`src/rtl/frame_buffer_filler.sv`:
```
// Paints a solid rectangle into the frame buffer write port, one pixel per clock in raster order; FILLER_CLIP_EN clips the rectangle to the frame.
// Latency: start -> SETUP (1) -> eff_w*eff_h write cycles -> done pulse, so done comes 2+eff_w*eff_h cycles after start.
// Backpressure: none; start is ignored while busy and the buffer must accept a write every cycle.
module frame_buffer_filler #(
    parameter int AW    = 15,
    parameter int DW    = 12,
    parameter int H_RES = 160,
    parameter int V_RES = 120,
    parameter int CW    = 8
) (
    input  logic          clk,
    input  logic          reset,
    input  logic          start,
    input  logic [CW-1:0] x0,
    input  logic [CW-1:0] y0,
    input  logic [CW-1:0] w,
    input  logic [CW-1:0] h,
    input  logic [DW-1:0] color,
    output logic [AW-1:0] buf_addr,
    output logic [DW-1:0] buf_data,
    output logic          buf_we,
    output logic          busy,
    output logic          done
);

    typedef enum logic [1:0] {IDLE, SETUP, FILL, DONE} state_t;

    state_t        state, state_n;
    logic [CW-1:0] x0_q, y0_q, w_q, h_q, x0_n, y0_n, w_n, h_n;
    logic [DW-1:0] color_q, color_n, buf_data_n;
    logic [CW-1:0] eff_w_q, eff_h_q, eff_w_n, eff_h_n, eff_w_calc, eff_h_calc;
    logic [CW-1:0] col, row, col_n, row_n;
    logic [AW-1:0] row_base, row_base_n, buf_addr_n;
    logic          buf_we_n, busy_n, done_n;

`ifdef FILLER_CLIP_EN
    localparam logic [CW-1:0] H_LIM = CW'(H_RES);
    localparam logic [CW-1:0] V_LIM = CW'(V_RES);
    logic [CW-1:0] x_room, y_room;

    // Room to the frame edge is only meaningful once the origin is known to be inside.
    always_comb begin
        x_room     = H_LIM - x0_q;
        y_room     = V_LIM - y0_q;
        eff_w_calc = '0;
        eff_h_calc = '0;
        if ((x0_q < H_LIM) && (y0_q < V_LIM)) begin
            eff_w_calc = (w_q < x_room) ? w_q : x_room;
            eff_h_calc = (h_q < y_room) ? h_q : y_room;
        end
    end
`else
    assign eff_w_calc = w_q;
    assign eff_h_calc = h_q;
`endif

    always_comb begin
        state_n    = state;
        x0_n       = x0_q;
        y0_n       = y0_q;
        w_n        = w_q;
        h_n        = h_q;
        color_n    = color_q;
        eff_w_n    = eff_w_q;
        eff_h_n    = eff_h_q;
        col_n      = col;
        row_n      = row;
        row_base_n = row_base;
        buf_addr_n = buf_addr;
        buf_data_n = buf_data;
        case (state)
            IDLE: begin
                if (start) begin
                    x0_n    = x0;
                    y0_n    = y0;
                    w_n     = w;
                    h_n     = h;
                    color_n = color;
                    state_n = SETUP;
                end
            end
            SETUP: begin
                eff_w_n    = eff_w_calc;
                eff_h_n    = eff_h_calc;
                col_n      = '0;
                row_n      = '0;
                // Constant-coefficient product, evaluated once per command.
                row_base_n = AW'(y0_q) * AW'(H_RES);
                if ((eff_w_calc == '0) || (eff_h_calc == '0)) begin
                    state_n = DONE;
                end else begin
                    state_n = FILL;
                end
            end
            FILL: begin
                if (col == eff_w_q - CW'(1)) begin
                    col_n = '0;
                    if (row == eff_h_q - CW'(1)) begin
                        state_n = DONE;
                    end else begin
                        row_n      = row + CW'(1);
                        row_base_n = row_base + AW'(H_RES);
                    end
                end else begin
                    col_n = col + CW'(1);
                end
            end
            DONE: state_n = IDLE;
            default: state_n = IDLE;
        endcase
        // Outputs are computed from the next state so they leave the register aligned with it.
        buf_we_n = (state_n == FILL);
        busy_n   = (state_n != IDLE);
        done_n   = (state_n == DONE);
        if (buf_we_n) begin
            buf_addr_n = row_base_n + AW'(x0_q) + AW'(col_n);
            buf_data_n = color_q;
        end
    end

    always_ff @(posedge clk or negedge reset) begin
        if (!reset) begin
            state    <= IDLE;
            x0_q     <= '0;
            y0_q     <= '0;
            w_q      <= '0;
            h_q      <= '0;
            color_q  <= '0;
            eff_w_q  <= '0;
            eff_h_q  <= '0;
            col      <= '0;
            row      <= '0;
            row_base <= '0;
            buf_addr <= '0;
            buf_data <= '0;
            buf_we   <= 1'b0;
            busy     <= 1'b0;
            done     <= 1'b0;
        end else begin
            state    <= state_n;
            x0_q     <= x0_n;
            y0_q     <= y0_n;
            w_q      <= w_n;
            h_q      <= h_n;
            color_q  <= color_n;
            eff_w_q  <= eff_w_n;
            eff_h_q  <= eff_h_n;
            col      <= col_n;
            row      <= row_n;
            row_base <= row_base_n;
            buf_addr <= buf_addr_n;
            buf_data <= buf_data_n;
            buf_we   <= buf_we_n;
            busy     <= busy_n;
            done     <= done_n;
        end
    end

endmodule
```
`config.mk`:
```
export PLATFORM = asap7
export DESIGN_NAME = frame_buffer_filler
export DESIGN_NICKNAME = d
export VERILOG_FILES = /design/src/rtl/frame_buffer_filler.sv
export SDC_FILE = /design/constraint.sdc
export NUM_CORES = 1
export LEC_CHECK = 0
export CAP_MARGIN = 20
export CELL_PAD_IN_SITES_DETAIL_PLACEMENT = 0
export CELL_PAD_IN_SITES_GLOBAL_PLACEMENT = 1
export CORE_MARGIN = 2.5
export CORE_UTILIZATION = 45
export CORNER = BC
export DETAILED_ROUTE_END_ITERATION = 7
export DONT_BUFFER_PORTS = 1
export PLACE_DENSITY_LB_ADDON = 0.1
export SLEW_MARGIN = 20
export SYNTH_ARGS = -nofsm -noshare
export SYNTH_HDL_FRONTEND = slang
export SYNTH_SLANG_ARGS = --single-unit
```
`constraint.sdc`:
```
# times in ps, capacitances in fF
create_clock -name clk -period 720 [get_ports clk]
set_input_delay 108 -clock clk [delete_from_list [all_inputs] [get_ports clk]]
set_output_delay 108 -clock clk [all_outputs]
set_load 2 [all_outputs]
```
# --- Word level (Yosys, flattened, before mapping) ---
# Cells that the tools add are included.
classes:
  n_reduce_logical: 8
  n_mux: 13
  n_mul: 1
  n_shift: 0
  magnitude_cmp: 0
  n_div: 0
  n_addsub: 7
  n_eq_ne: 9
  n_bitwise: 0
ops:
  columns: ["op", "n"]
  rows:
  - ["8-bit one-hot mux with 2 select lines", 2]
  - ["15-bit by 8-bit adder with 15-bit output", 2]
  - ["15-bit two-way mux", 2]
  - ["15-bit one-hot mux with 2 select lines", 1]
  - ["8-bit two-way mux", 3]
  - ["8-bit by 1-bit adder with 8-bit output (second input constant)", 2]
  - ["8-bit equality test", 2]
  - ["8-bit logical NOT", 2]
  - ["8-bit by 1-bit subtractor with 8-bit output (second input constant)", 2]
  - ["15-bit by 8-bit adder with 15-bit output (second input constant)", 1]
  - ["8-bit by 3-bit multiplier with 10-bit output (second input constant)", 1]
  - ["2-bit equality test (second input constant)", 4]
  - ["2-bit one-hot mux with 4 select lines", 1]
  - ["2-bit two-way mux", 3]
  - ["2-bit inequality test (second input constant)", 2]
  - ["2-bit nonzero test", 2]
  - ["3-bit AND reduction", 1]
  - ["2-bit by 1-bit equality test with 1-bit output (second input constant)", 1]
  - ["2-bit logical NOT", 1]
  - ["2-bit AND reduction", 1]
  - ["1-bit logical OR", 1]
  - ["1-bit two-way mux", 1]
word_totals:
  elab_cells: 54
  memories: 0
  reg_bits: 123
  inputBits: 47
  latchBits: 0
  ram_bits: 0
  romBits: 0

# --- Depth between registers and ports, before layout ---
# Gate-level depths: netlist of run 1.
depth:
  word_depth: 7
  ltp_mapped: 23

# --- Least setup slack after synthesis of run 1 ---
# OpenSTA, ideal clock, no wires.
synth_path:
  path_type: "reg2reg"
  start: "register eff_w_q[1]"
  end: "register buf_addr[11]"
  period_less_slack_ps: 563.6
  path_buffers: 3
  path_slack_ps: 156.4
  path_stages_with_launch: 23
  arrival_ps: 557.7
  path_cell_list: "DFFASRHQNx1 -> AND4x1 -> BUFx6f -> AND3x1 -> XNOR2x2 -> OR4x1 -> BUFx3 -> NAND2x1 -> OA21x2 -> OAI22x1 -> FAx1 -> INVx1 -> FAx1 -> MAJx2 -> OA221x2 -> OR2x2 -> MAJx2 -> OA21x2 -> AND5x1 -> OR4x1 -> BUFx6f -> OR4x1 -> OA211x2"
synth_rtl:
  columns: ["element", "line", "source"]
  rows:
  - ["from (decl)", "31", "logic [CW-1:0] eff_w_q, eff_h_q, eff_w_n, eff_h_n, eff_w_calc, eff_h_calc;"]
  - ["from (signal assigned)", "146", "eff_w_q <= eff_w_n;"]
  - ["8-bit by 1-bit subtractor with 8-bit output", "96", "if (col == eff_w_q - CW'(1)) begin"]
  - ["8-bit equality test", "96", null]
  - ["8-bit two-way mux", "96", null]
  - ["8-bit one-hot mux with 2 select lines", "71", "case (state)"]
  - ["via col_n[2]", "32", "logic [CW-1:0] col, row, col_n, row_n;"]
  - ["15-bit by 8-bit adder with 15-bit output", "116", "buf_addr_n = row_base_n + AW'(x0_q) + AW'(col_n);"]
  - ["to (signal assigned)", "151", "buf_addr <= buf_addr_n;"]
  - ["to (decl)", "19", "output logic [AW-1:0] buf_addr,"]
# The timed path passes the listed nets, and every way through them passes these cells.
# A chain may end at the register's enable or synchronous reset.

# --- Worst setup path in the final report of run 1 ---
layout_path:
  start: "register eff_w_q[1]"
  end: "register buf_addr[13]"
# The elaborated chain is that of the path after synthesis.

==> results.sh, run 1 <==
export IMPL_status="finished, final reports clean"
export IMPL_n_antenna_cell=0
export IMPL_start_util_pct=46.7
export IMPL_ys_types=42
export IMPL_grt_pass1_vias=6284
export IMPL_clkTransAtPathRegs_ps=13
export IMPL_clock_sinks=123
export IMPL_place_congestion=0.560
export IMPL_hold_viol=0
export IMPL_ys_async_sr_fraction_pct=100
export IMPL_via_count=6824
export IMPL_syn_inst=726
export IMPL_place_area_um2=111
export IMPL_worst_setup_path_end_kind="flip-flop"
export IMPL_syn2layout_area_growth_pct=10.9
export IMPL_slew_headroom_pct=35.6
export IMPL_antenna_left=0
export IMPL_drt_iter0_markers=200
export IMPL_dp_hpwl_um=1590
export IMPL_clkPwrFrac_pct=16.2
export IMPL_crit_fanout=9
export IMPL_ys_ff_latch=123
export IMPL_r2r_start="eff_w_q[1]"
export IMPL_wl_per_cell_um=2.24
export IMPL_vias_per_cell=7.13
export IMPL_drive_gt1_share_pct=23.5
export IMPL_path_depth=19
export IMPL_cp_start_kind="flip-flop"
export IMPL_p_int_uw=1010
export IMPL_clock_latency_ps=66
export IMPL_required_ps=777
export IMPL_synth_area_leader_cell="DFFASRHQNx1"
export IMPL_nFillCells=1141
export IMPL_reg2reg_to="buf_addr[13]"
export IMPL_power_share_switching_pct=40.7
export IMPL_avgSynthCellArea_um2=0.145
export IMPL_dieWidth_um=20.3
export IMPL_globalRouteTotalUtil_pct=6.33
export IMPL_dieArea_um2=413
export IMPL_post_cts_resized=0
export IMPL_h_tree_depth=4
export IMPL_min_period_over_period_pct=86.6
export IMPL_combPwrFrac_pct=53.6
export IMPL_finalCoreUtilization_pct=51.8
export IMPL_drtPass1Iterations=3
export IMPL_yosys_warnings=1
export IMPL_ys_seq_area_share_pct=44.2
export IMPL_clockBufferDepth=2
export IMPL_fin_skew_ps=8.25
export IMPL_postCtsSetupBuffers=0
export IMPL_cts_tree="done"
export IMPL_ir_drop_v=0.00456
export IMPL_post_route_drc_count=0
export IMPL_coreArea_um2=226
export IMPL_grt_pass1_wl_um=3350
export IMPL_synth_area_leaders="DFFASRHQNx1 44%, AO21x1 5.8%, NOR2x1 5.0%"
export IMPL_reg2reg_slack_ps=97
export IMPL_cpMostUsedCell="OR4x1"
export IMPL_root_buffer="BUFx4"
export IMPL_reg2regPathDepth=19
export IMPL_io_buffers=0
export IMPL_whs_ps=27.2
export IMPL_power_uw=1700
export IMPL_cpMaxStageDelayCell="FAx1"
export IMPL_max_cap_violations=0
export IMPL_crit_buf_inv=1
export IMPL_final_nets=894
export IMPL_seq_power_share_pct=30.3
export IMPL_die_y_um=20.3
export IMPL_cts_hold_buf=0
export IMPL_fin_setup_tns_ps=0
export IMPL_pin_count=77
export IMPL_worstPathCellList="AND4x1, NOR3x1, OR4x1, OR4x1, NAND2x1, OA21x2, OAI22x1, FAx1, INVx1, FAx1, MAJx2, OA221x2, OR2x2, MAJx2, OA21x2, AND5x1, OR4x1, OR4x1, OA211x2"
export IMPL_p_switching_uw=693
export IMPL_rsz0062_at_grt="no"
export IMPL_syn_cell_area_um2=106
export IMPL_ys_flop_type="DFFASRHQNx1"
export IMPL_setup_viol_count_final=0
export IMPL_grt_overflow=0
export IMPL_cp_arrival_ps=680
export IMPL_slew_violations=0
export IMPL_fin_area_um2=117
export IMPL_cts_buffers=17
export IMPL_slowest_delay_ps=57
export IMPL_synth_top_area_share_pct=44.2
export IMPL_crit_type="flip-flop to flip-flop"
export IMPL_min_period_ps=623
export IMPL_hold_class="input port to asynchronous set/reset pin"
export IMPL_wirelength_um=2140
export IMPL_power_leakage_uw=0.0576
export IMPL_tightest_slew_ps=206
export IMPL_grt_max_degree=124
export IMPL_crit_family="simple AND/OR/NAND/NOR gates"
export IMPL_max_freq_mhz=1600
export IMPL_p_per_area_mw_per_mm2=14500
export IMPL_rows=55
final cells by class:
cell class | instances | area [um^2] | share of cell area (%)
sequential | 123 | 46.6 | 39.8
clock buffer | 18 | 3.44 | 2.94
inverter | 79 | 3.47 | 2.96
multi-input combinational | 486 | 52.4 | 44.7
tie | 123 | 5.38 | 4.59
timing repair buffer | 4 | 0.408 | 0.349
clock inverter | 14 | 2.20 | 1.88
tap | 110 | 3.21 | 2.74
sequential cells by signal, indices dropped and copies added (netlist names):
register / count
buf_addr: 15
row_base: 15
buf_data: 12
color_q: 12
col: 8
eff_h_calc: 8
eff_h_q: 8
eff_w_calc: 8
eff_w_q: 8
row: 8
x0_q: 8
y0_q: 8
state: 2
buf_we: 1
busy: 1
done: 1
metrics by stage:
stage,worst slack [ps],cells
after floorplan,156,848
after global placement,114,925
after detailed placement,106,925
after CTS,102,957
after global routing,77.4,957
final,96.8,957
layout by cell type, fill, tap and decap left out, types with 16 or more instances in the layout:
master and instances:
AND2x2 32, AND3x1 32, AO21x1 70, AOI21x1 17, BUFx10 16, DFFASRHQNx1 123
INVx1 78, NAND2x1 40, NOR2x1 60, OA21x2 41, OAI21x1 16, OR2x2 16
OR3x1 24, TIEHIx1 123, XNOR2x2 27
worst max path at each step:
stage / slack (ps) / to / start
after floorplan: 156 / buf_addr[11] / eff_w_q[1]
after global placement: 114 / buf_addr[13] / eff_w_q[1]
after detailed placement: 106 / buf_addr[13] / eff_w_q[1]
after CTS: 102 / buf_addr[13] / eff_w_q[1]
after global routing: 77 / buf_addr[13] / eff_w_q[1]
final: 97 / buf_addr[13] / eff_w_q[1]
worst register-to-register path, delay by kind of cell, from the launching register on:
kind / cells / stage delay (ps)
AND/OR/NAND/NOR: 9 / 302
adder cells (fa/ha/maj): 4 / 136
buffers and inverters: 1 / 18
AO/OA/AOI/OAI: 5 / 104
flip-flops: 1 / 55
kinds of logic (layout without fill, tap and decap cells):
group                      count (synthesis)  count (layout)  share of synthesized area (%)
buffers and inverters                    116             115                           6.23
DFF                                      123             123                           44.2
xor gates and xnor gates                  41              41                           6.23
AOI/OAI and AO/OA                        180             180                           18.4
and+or+nand+nor                          242             242                           21.2
other                                      1             123                         0.0414
adders and majority gates                 23              23                           3.76
synthesized netlist by cell type, types with 7 or more instances:
| library cell | n |
|---|---|
| DFFASRHQNx1 | 123 |
| INVx1 | 78 |
| AO21x1 | 70 |
| NOR2x1 | 60 |
| OA21x2 | 41 |
| NAND2x1 | 40 |
| AND3x1 | 33 |
| AND2x2 | 32 |
| BUFx2 | 27 |
| XNOR2x2 | 27 |
| OR3x1 | 24 |
| AOI21x1 | 17 |
| OAI21x1 | 16 |
| OR2x2 | 16 |
| XOR2x2 | 14 |
| FAx1 | 13 |
| OA211x2 | 13 |
| MAJx2 | 10 |
| OR4x1 | 9 |
| AND4x1 | 7 |
| AND5x1 | 7 |
power by group through the flow:
| stage | Sequential, uW | Combinational [uW] | Clock (uW) |
|---|---|---|---|
| after detailed placement | 521 | 915 | 0 |
| after global routing | 523 | 956 | 288 |
| after CTS | 516 | 917 | 278 |
| final | 515 | 912 | 275 |
| after floorplan | 500 | 861 | 0 |
| after global placement | 519 | 907 | 0 |
metal layers:
metal / routed length [um] / global-route usage, %
M3: 1080 / 12.7
M7: 0 / 0
M4: 205 / 3.12
M5: 80 / 1.98
M6: 0 / 0
M2: 771 / 13.1
No activity file was read; power rests on OpenSTA's default activity.
==> run 2, diff against run 1 <==
Settings changed: REMOVE_ABC_BUFFERS set to 1.
==> results.sh, run 2 (synthesis gave the netlist of run 1 again) <==
export IMPL_hold_class="input port to asynchronous set/reset pin"
export IMPL_dieWidth_um=20.3
export IMPL_wirelength_um=2100
export IMPL_drive_gt1_share_pct=23.5
export IMPL_min_period_ps=624
export IMPL_clkPwrFrac_pct=16.5
export IMPL_crit_type="flip-flop to flip-flop"
export IMPL_dp_hpwl_um=1530
export IMPL_seq_power_share_pct=30.5
export IMPL_tightest_slew_ps=188
export IMPL_place_ws_ps=101
export IMPL_p_per_area_mw_per_mm2=14500
export IMPL_slowest_delay_ps=57
export IMPL_ir_drop_v=0.00379
export IMPL_cts_buffers=17
export IMPL_cpMaxStageDelayCell="FAx1"
export IMPL_max_freq_mhz=1600
export IMPL_power_uw=1700
export IMPL_whs_ps=29.7
export IMPL_setup_viol_count_final=0
export IMPL_wl_per_cell_um=2.19
export IMPL_required_ps=776
export IMPL_fin_setup_tns_ps=0
export IMPL_drtPass1Iterations=4
export IMPL_vias_per_cell=7.16
export IMPL_pin_count=77
export IMPL_crit_fanout=9
export IMPL_h_tree_depth=4
export IMPL_cts_hold_buf=0
export IMPL_die_y_um=20.3
export IMPL_io_buffers=0
export IMPL_max_cap_violations=0
export IMPL_cpMostUsedCell="OR4x1"
export IMPL_postCtsSetupBuffers=0
export IMPL_drt_iter0_markers=280
export IMPL_crit_buf_inv=1
export IMPL_slew_violations=0
export IMPL_coreArea_um2=226
export IMPL_place_inst=925
export IMPL_p_switching_uw=696
export IMPL_syn2layout_area_growth_pct=11.4
export IMPL_p_int_uw=1010
export IMPL_largest_registers="buf_addr x15, row_base x15"
export IMPL_clock_sinks=123
export IMPL_post_route_drc_count=0
export IMPL_post_cts_resized=0
export IMPL_worstPathCellList="AND4x1, NOR3x1, OR4x1, OR4x1, NAND2x1, OA21x2, OAI22x1, FAx1, INVx1, FAx1, MAJx2, OA221x2, OR2x2, MAJx2, OA21x2, AND5x1, OR4x1, OR4x1, OA211x2"
export IMPL_n_antenna_cell=0
export IMPL_combPwrFrac_pct=52.9
export IMPL_clkTransAtPathRegs_ps=13
export IMPL_status="finished, final reports clean"
export IMPL_clock_latency_ps=64
export IMPL_layoutNonFillerInstCount=957
export IMPL_clockBufferDepth=2
export IMPL_hold_viol=0
export IMPL_power_leakage_uw=0.0577
export IMPL_crit_family="simple AND/OR/NAND/NOR gates"
export IMPL_fin_skew_ps=5.00
export IMPL_cp_start_kind="flip-flop"
export IMPL_root_buffer="BUFx4"
export IMPL_grt_max_degree=124
export IMPL_start_util_pct=46.7
export IMPL_grt_pass1_wl_um=3330
export IMPL_antenna_left=0
export IMPL_dieArea_um2=413
export IMPL_layout_common_cells="123 x DFFASRHQNx1, 123 x TIEHIx1, 78 x INVx1"
export IMPL_grt_pass1_vias=6502
export IMPL_rows=55
export IMPL_min_period_over_period_pct=86.7
export IMPL_slew_headroom_pct=41.2
export IMPL_cp_arrival_ps=680
export IMPL_place_congestion=0.558
export IMPL_power_share_switching_pct=40.8
export IMPL_globalRouteTotalUtil_pct=6.21
export IMPL_cts_tree="done"
export IMPL_fin_ws_ps=95.7
export IMPL_rsz0062_at_grt="no"
export IMPL_final_nets=894
export IMPL_via_count=6849
export IMPL_grt_overflow=0
export IMPL_worst_setup_path_end_kind="flip-flop"
==> run 2: cell count changes in the layout (fill, tap and decap cells not counted), sizes merged <==
cell	delta
INV	-2
CKINVDC	+2
==> run 2: per-stage QoR <==
stage	utilization (%)	instance area (um^2)
floorplan	-	108
global placement	49.3	111
detailed placement	49.3	111
CTS	52.0	118
global route	52.0	118
finish	52.0	118
==> run 2: worst paths after layout <==
kind	end	cells after the start	slack, ps	start
max	buf_addr[13]	19	96	eff_w_q[1]
min	buf_we	0	30	reset
max reg2reg	buf_addr[13]	19	96	eff_w_q[1]
min reg2reg	row_base[3]	1	41	row_base[3]
max in group asynchronous	row_base[0]	0	632	reset
min in group clk	row_base[3]	1	41	row_base[3]
==> run 2: power groups by stage <==
stage               Clock [uW]  Sequential, uW  Combinational, uW
global route               295             529                947
floorplan                    0             519                818
detailed placement           0             527                904
global placement             0             525                896
CTS                        285             522                907
finish                     282             520                902
==> run 2: area by class of cell <==
type                            instances  area (um^2)
Clock buffer                           18         3.44
Clock inverter                         14         2.76
Fill cell                            1138          109
Inverter                               79         3.47
Multi-Input combinational cell        486         52.4
Sequential cell                       123         46.6
Tap cell                              110         3.21
Tie cell                              123         5.38
Timing Repair Buffer                    4        0.350
==> run 2: layer usage <==
metal	global-route usage (%)	wire length (um)	vias up	part of all wire, %
M4	2.80	188	72	9.0
M2	12.9	760	3927	36
M6	0	0	0	0
M7	0	0	-	0
M5	2.56	127	2	6.1
M3	12.2	1020	334	49
M1	-	-	2514	-
==> run 3, diff against run 2 <==
Settings changed: PLACE_DENSITY set to 0.78, PLACE_DENSITY_LB_ADDON 0.1 to not set.
Clock period 720 ps to 549 ps, I/O delays scaled along.
==> results.sh, run 3 (synthesis gave the netlist of run 1 again) <==
export IMPL_power_leakage_uw=0.0637
export IMPL_hold_class="input port to asynchronous set/reset pin"
export IMPL_start_util_pct=46.7
export IMPL_crit_fanout=6
export IMPL_n_antenna_cell=0
export IMPL_drtPass1Iterations=4
export IMPL_antenna_left=0
export IMPL_wirelength_um=2120
export IMPL_seq_power_share_pct=28.2
export IMPL_syn2layout_area_growth_pct=15.5
export IMPL_largest_registers="buf_addr x15, row_base x15"
export IMPL_worst_setup_path_end_kind="flip-flop"
export IMPL_max_cap_violations=0
export IMPL_max_freq_mhz=1850
export IMPL_clock_sinks=123
export IMPL_dp_hpwl_um=1550
export IMPL_globalRouteTotalUtil_pct=6.26
export IMPL_drive_gt1_share_pct=28.4
export IMPL_worstPathCellList="AND4x2, BUFx6f, AOI21x1, OR4x1, OR4x1, AND3x1, OA21x2, AO21x2, FAx1, OR2x2, INVx2, FAx1, MAJx2, OA221x2, OR2x2, MAJx2, OA21x2, AND5x1, OR4x2, BUFx3, OAI21x1, OA211x2"
export IMPL_place_inst=960
export IMPL_grt_pass1_vias=6658
export IMPL_root_buffer="BUFx4"
export IMPL_combPwrFrac_pct=55.6
export IMPL_place_ws_ps=-15.2
export IMPL_cts_tree="done"
export IMPL_crit_family="simple AND/OR/NAND/NOR gates"
export IMPL_hold_viol=0
export IMPL_slowest_delay_ps=43
export IMPL_cpMaxStageDelayCell="DFFASRHQNx1"
export IMPL_crit_buf_inv=3
export IMPL_path_depth=22
export IMPL_clkPwrFrac_pct=16.2
export IMPL_vias_per_cell=6.95
export IMPL_via_count=7020
export IMPL_required_ps=595
export IMPL_fin_ws_ps=8.48
export IMPL_wl_per_cell_um=2.10
export IMPL_min_period_ps=541
export IMPL_cp_start_kind="flip-flop"
export IMPL_rsz0062_at_grt="yes"
export IMPL_drt_iter0_markers=207
export IMPL_die_y_um=20.3
export IMPL_status="finished, final reports clean"
export IMPL_tightest_slew_ps=218
export IMPL_slew_headroom_pct=31.9
export IMPL_setup_viol_count_final=0
export IMPL_clkTransAtPathRegs_ps=12
export IMPL_p_int_uw=1420
export IMPL_layoutNonFillerInstCount=1010
export IMPL_cts_buffers=17
export IMPL_reg2regPathDepth=22
export IMPL_clock_latency_ps=64
export IMPL_dieArea_um2=413
export IMPL_dieWidth_um=20.3
export IMPL_cp_arrival_ps=587
export IMPL_min_period_over_period_pct=98.5
export IMPL_power_share_switching_pct=39.5
export IMPL_place_congestion=0.553
export IMPL_ir_drop_v=0.00552
export IMPL_grt_pass1_wl_um=3370
export IMPL_clockBufferDepth=2
export IMPL_grt_max_degree=124
export IMPL_final_nets=947
export IMPL_pin_count=77
export IMPL_io_buffers=0
export IMPL_rows=55
export IMPL_p_per_area_mw_per_mm2=19200
export IMPL_fin_skew_ps=5.55
export IMPL_cts_hold_buf=0
export IMPL_grt_overflow=0
export IMPL_p_switching_uw=926
export IMPL_layout_common_cells="123 x DFFASRHQNx1, 123 x TIEHIx1, 77 x INVx1"
export IMPL_h_tree_depth=4
export IMPL_slew_violations=0
export IMPL_post_route_drc_count=0
export IMPL_coreArea_um2=226
export IMPL_crit_type="flip-flop to flip-flop"
export IMPL_whs_ps=14.3
[run 3: worst paths after layout]
path                             start            to  slack [ps]
setup / recovery            eff_w_q[1]  buf_addr[11]           8
hold / removal                   reset  buf_addr[10]          14
setup reg to reg            eff_w_q[1]  buf_addr[11]           8
hold reg to reg            row_base[1]   row_base[1]          41
max in group asynchronous        reset   row_base[0]         491
min in group clk              color[0]    color_q[0]          18
[run 3: timing repair]
item | 4_1_cts | 5_1_grt
setup buffers | 6 | 12
gates resized for setup | 2 | 3
pin swaps | 7 | 17
setup endpoints to repair | 4 | 4
[run 3: area by class of cell]
class,count,area [um^2]
sequential,123,46.6
timing repair buffer,57,5.16
tie,123,5.38
clock inverter,13,1.90
tap,110,3.21
clock buffer,19,3.83
inverter,79,3.48
multi-input combinational,486,52.4
fill,1135,104
[run 3: routing by layer]
metal	part of all wire (%)	vias up	wire length (um)	global-route usage (%)
M7	0	-	0	0
M6	0	0	0	0
M5	5.7	0	120	2.56
M4	9.9	69	210	2.72
M3	49	375	1040	12.3
M2	35	3955	750	13.1
M1	-	2621	-	-
[run 3: power by group through the flow]
stage | clock [uW] | sequential (uW) | combinational (uW)
2_1_floorplan | 0 | 680 | 1070
3_3_place_gp | 0 | 668 | 1250
3_5_place_dp | 0 | 670 | 1270
4_1_cts | 385 | 663 | 1290
5_1_grt | 396 | 673 | 1370
6_report | 380 | 662 | 1300
[run 3: stage by stage]
| stage | setup TNS [ps] | util [%] | power, uW | cell area [um^2] |
|---|---|---|---|---|
| finish | 0 | 54.0 | 2350 | 122 |
| global route | -15.8 | 54.0 | 2440 | 122 |
| CTS | 0 | 53.4 | 2330 | 121 |
| detailed placement | -38.8 | 50.6 | 1940 | 115 |
| global placement | -7.36 | 50.6 | 1920 | 115 |
| floorplan | -388 | - | 1750 | 108 |
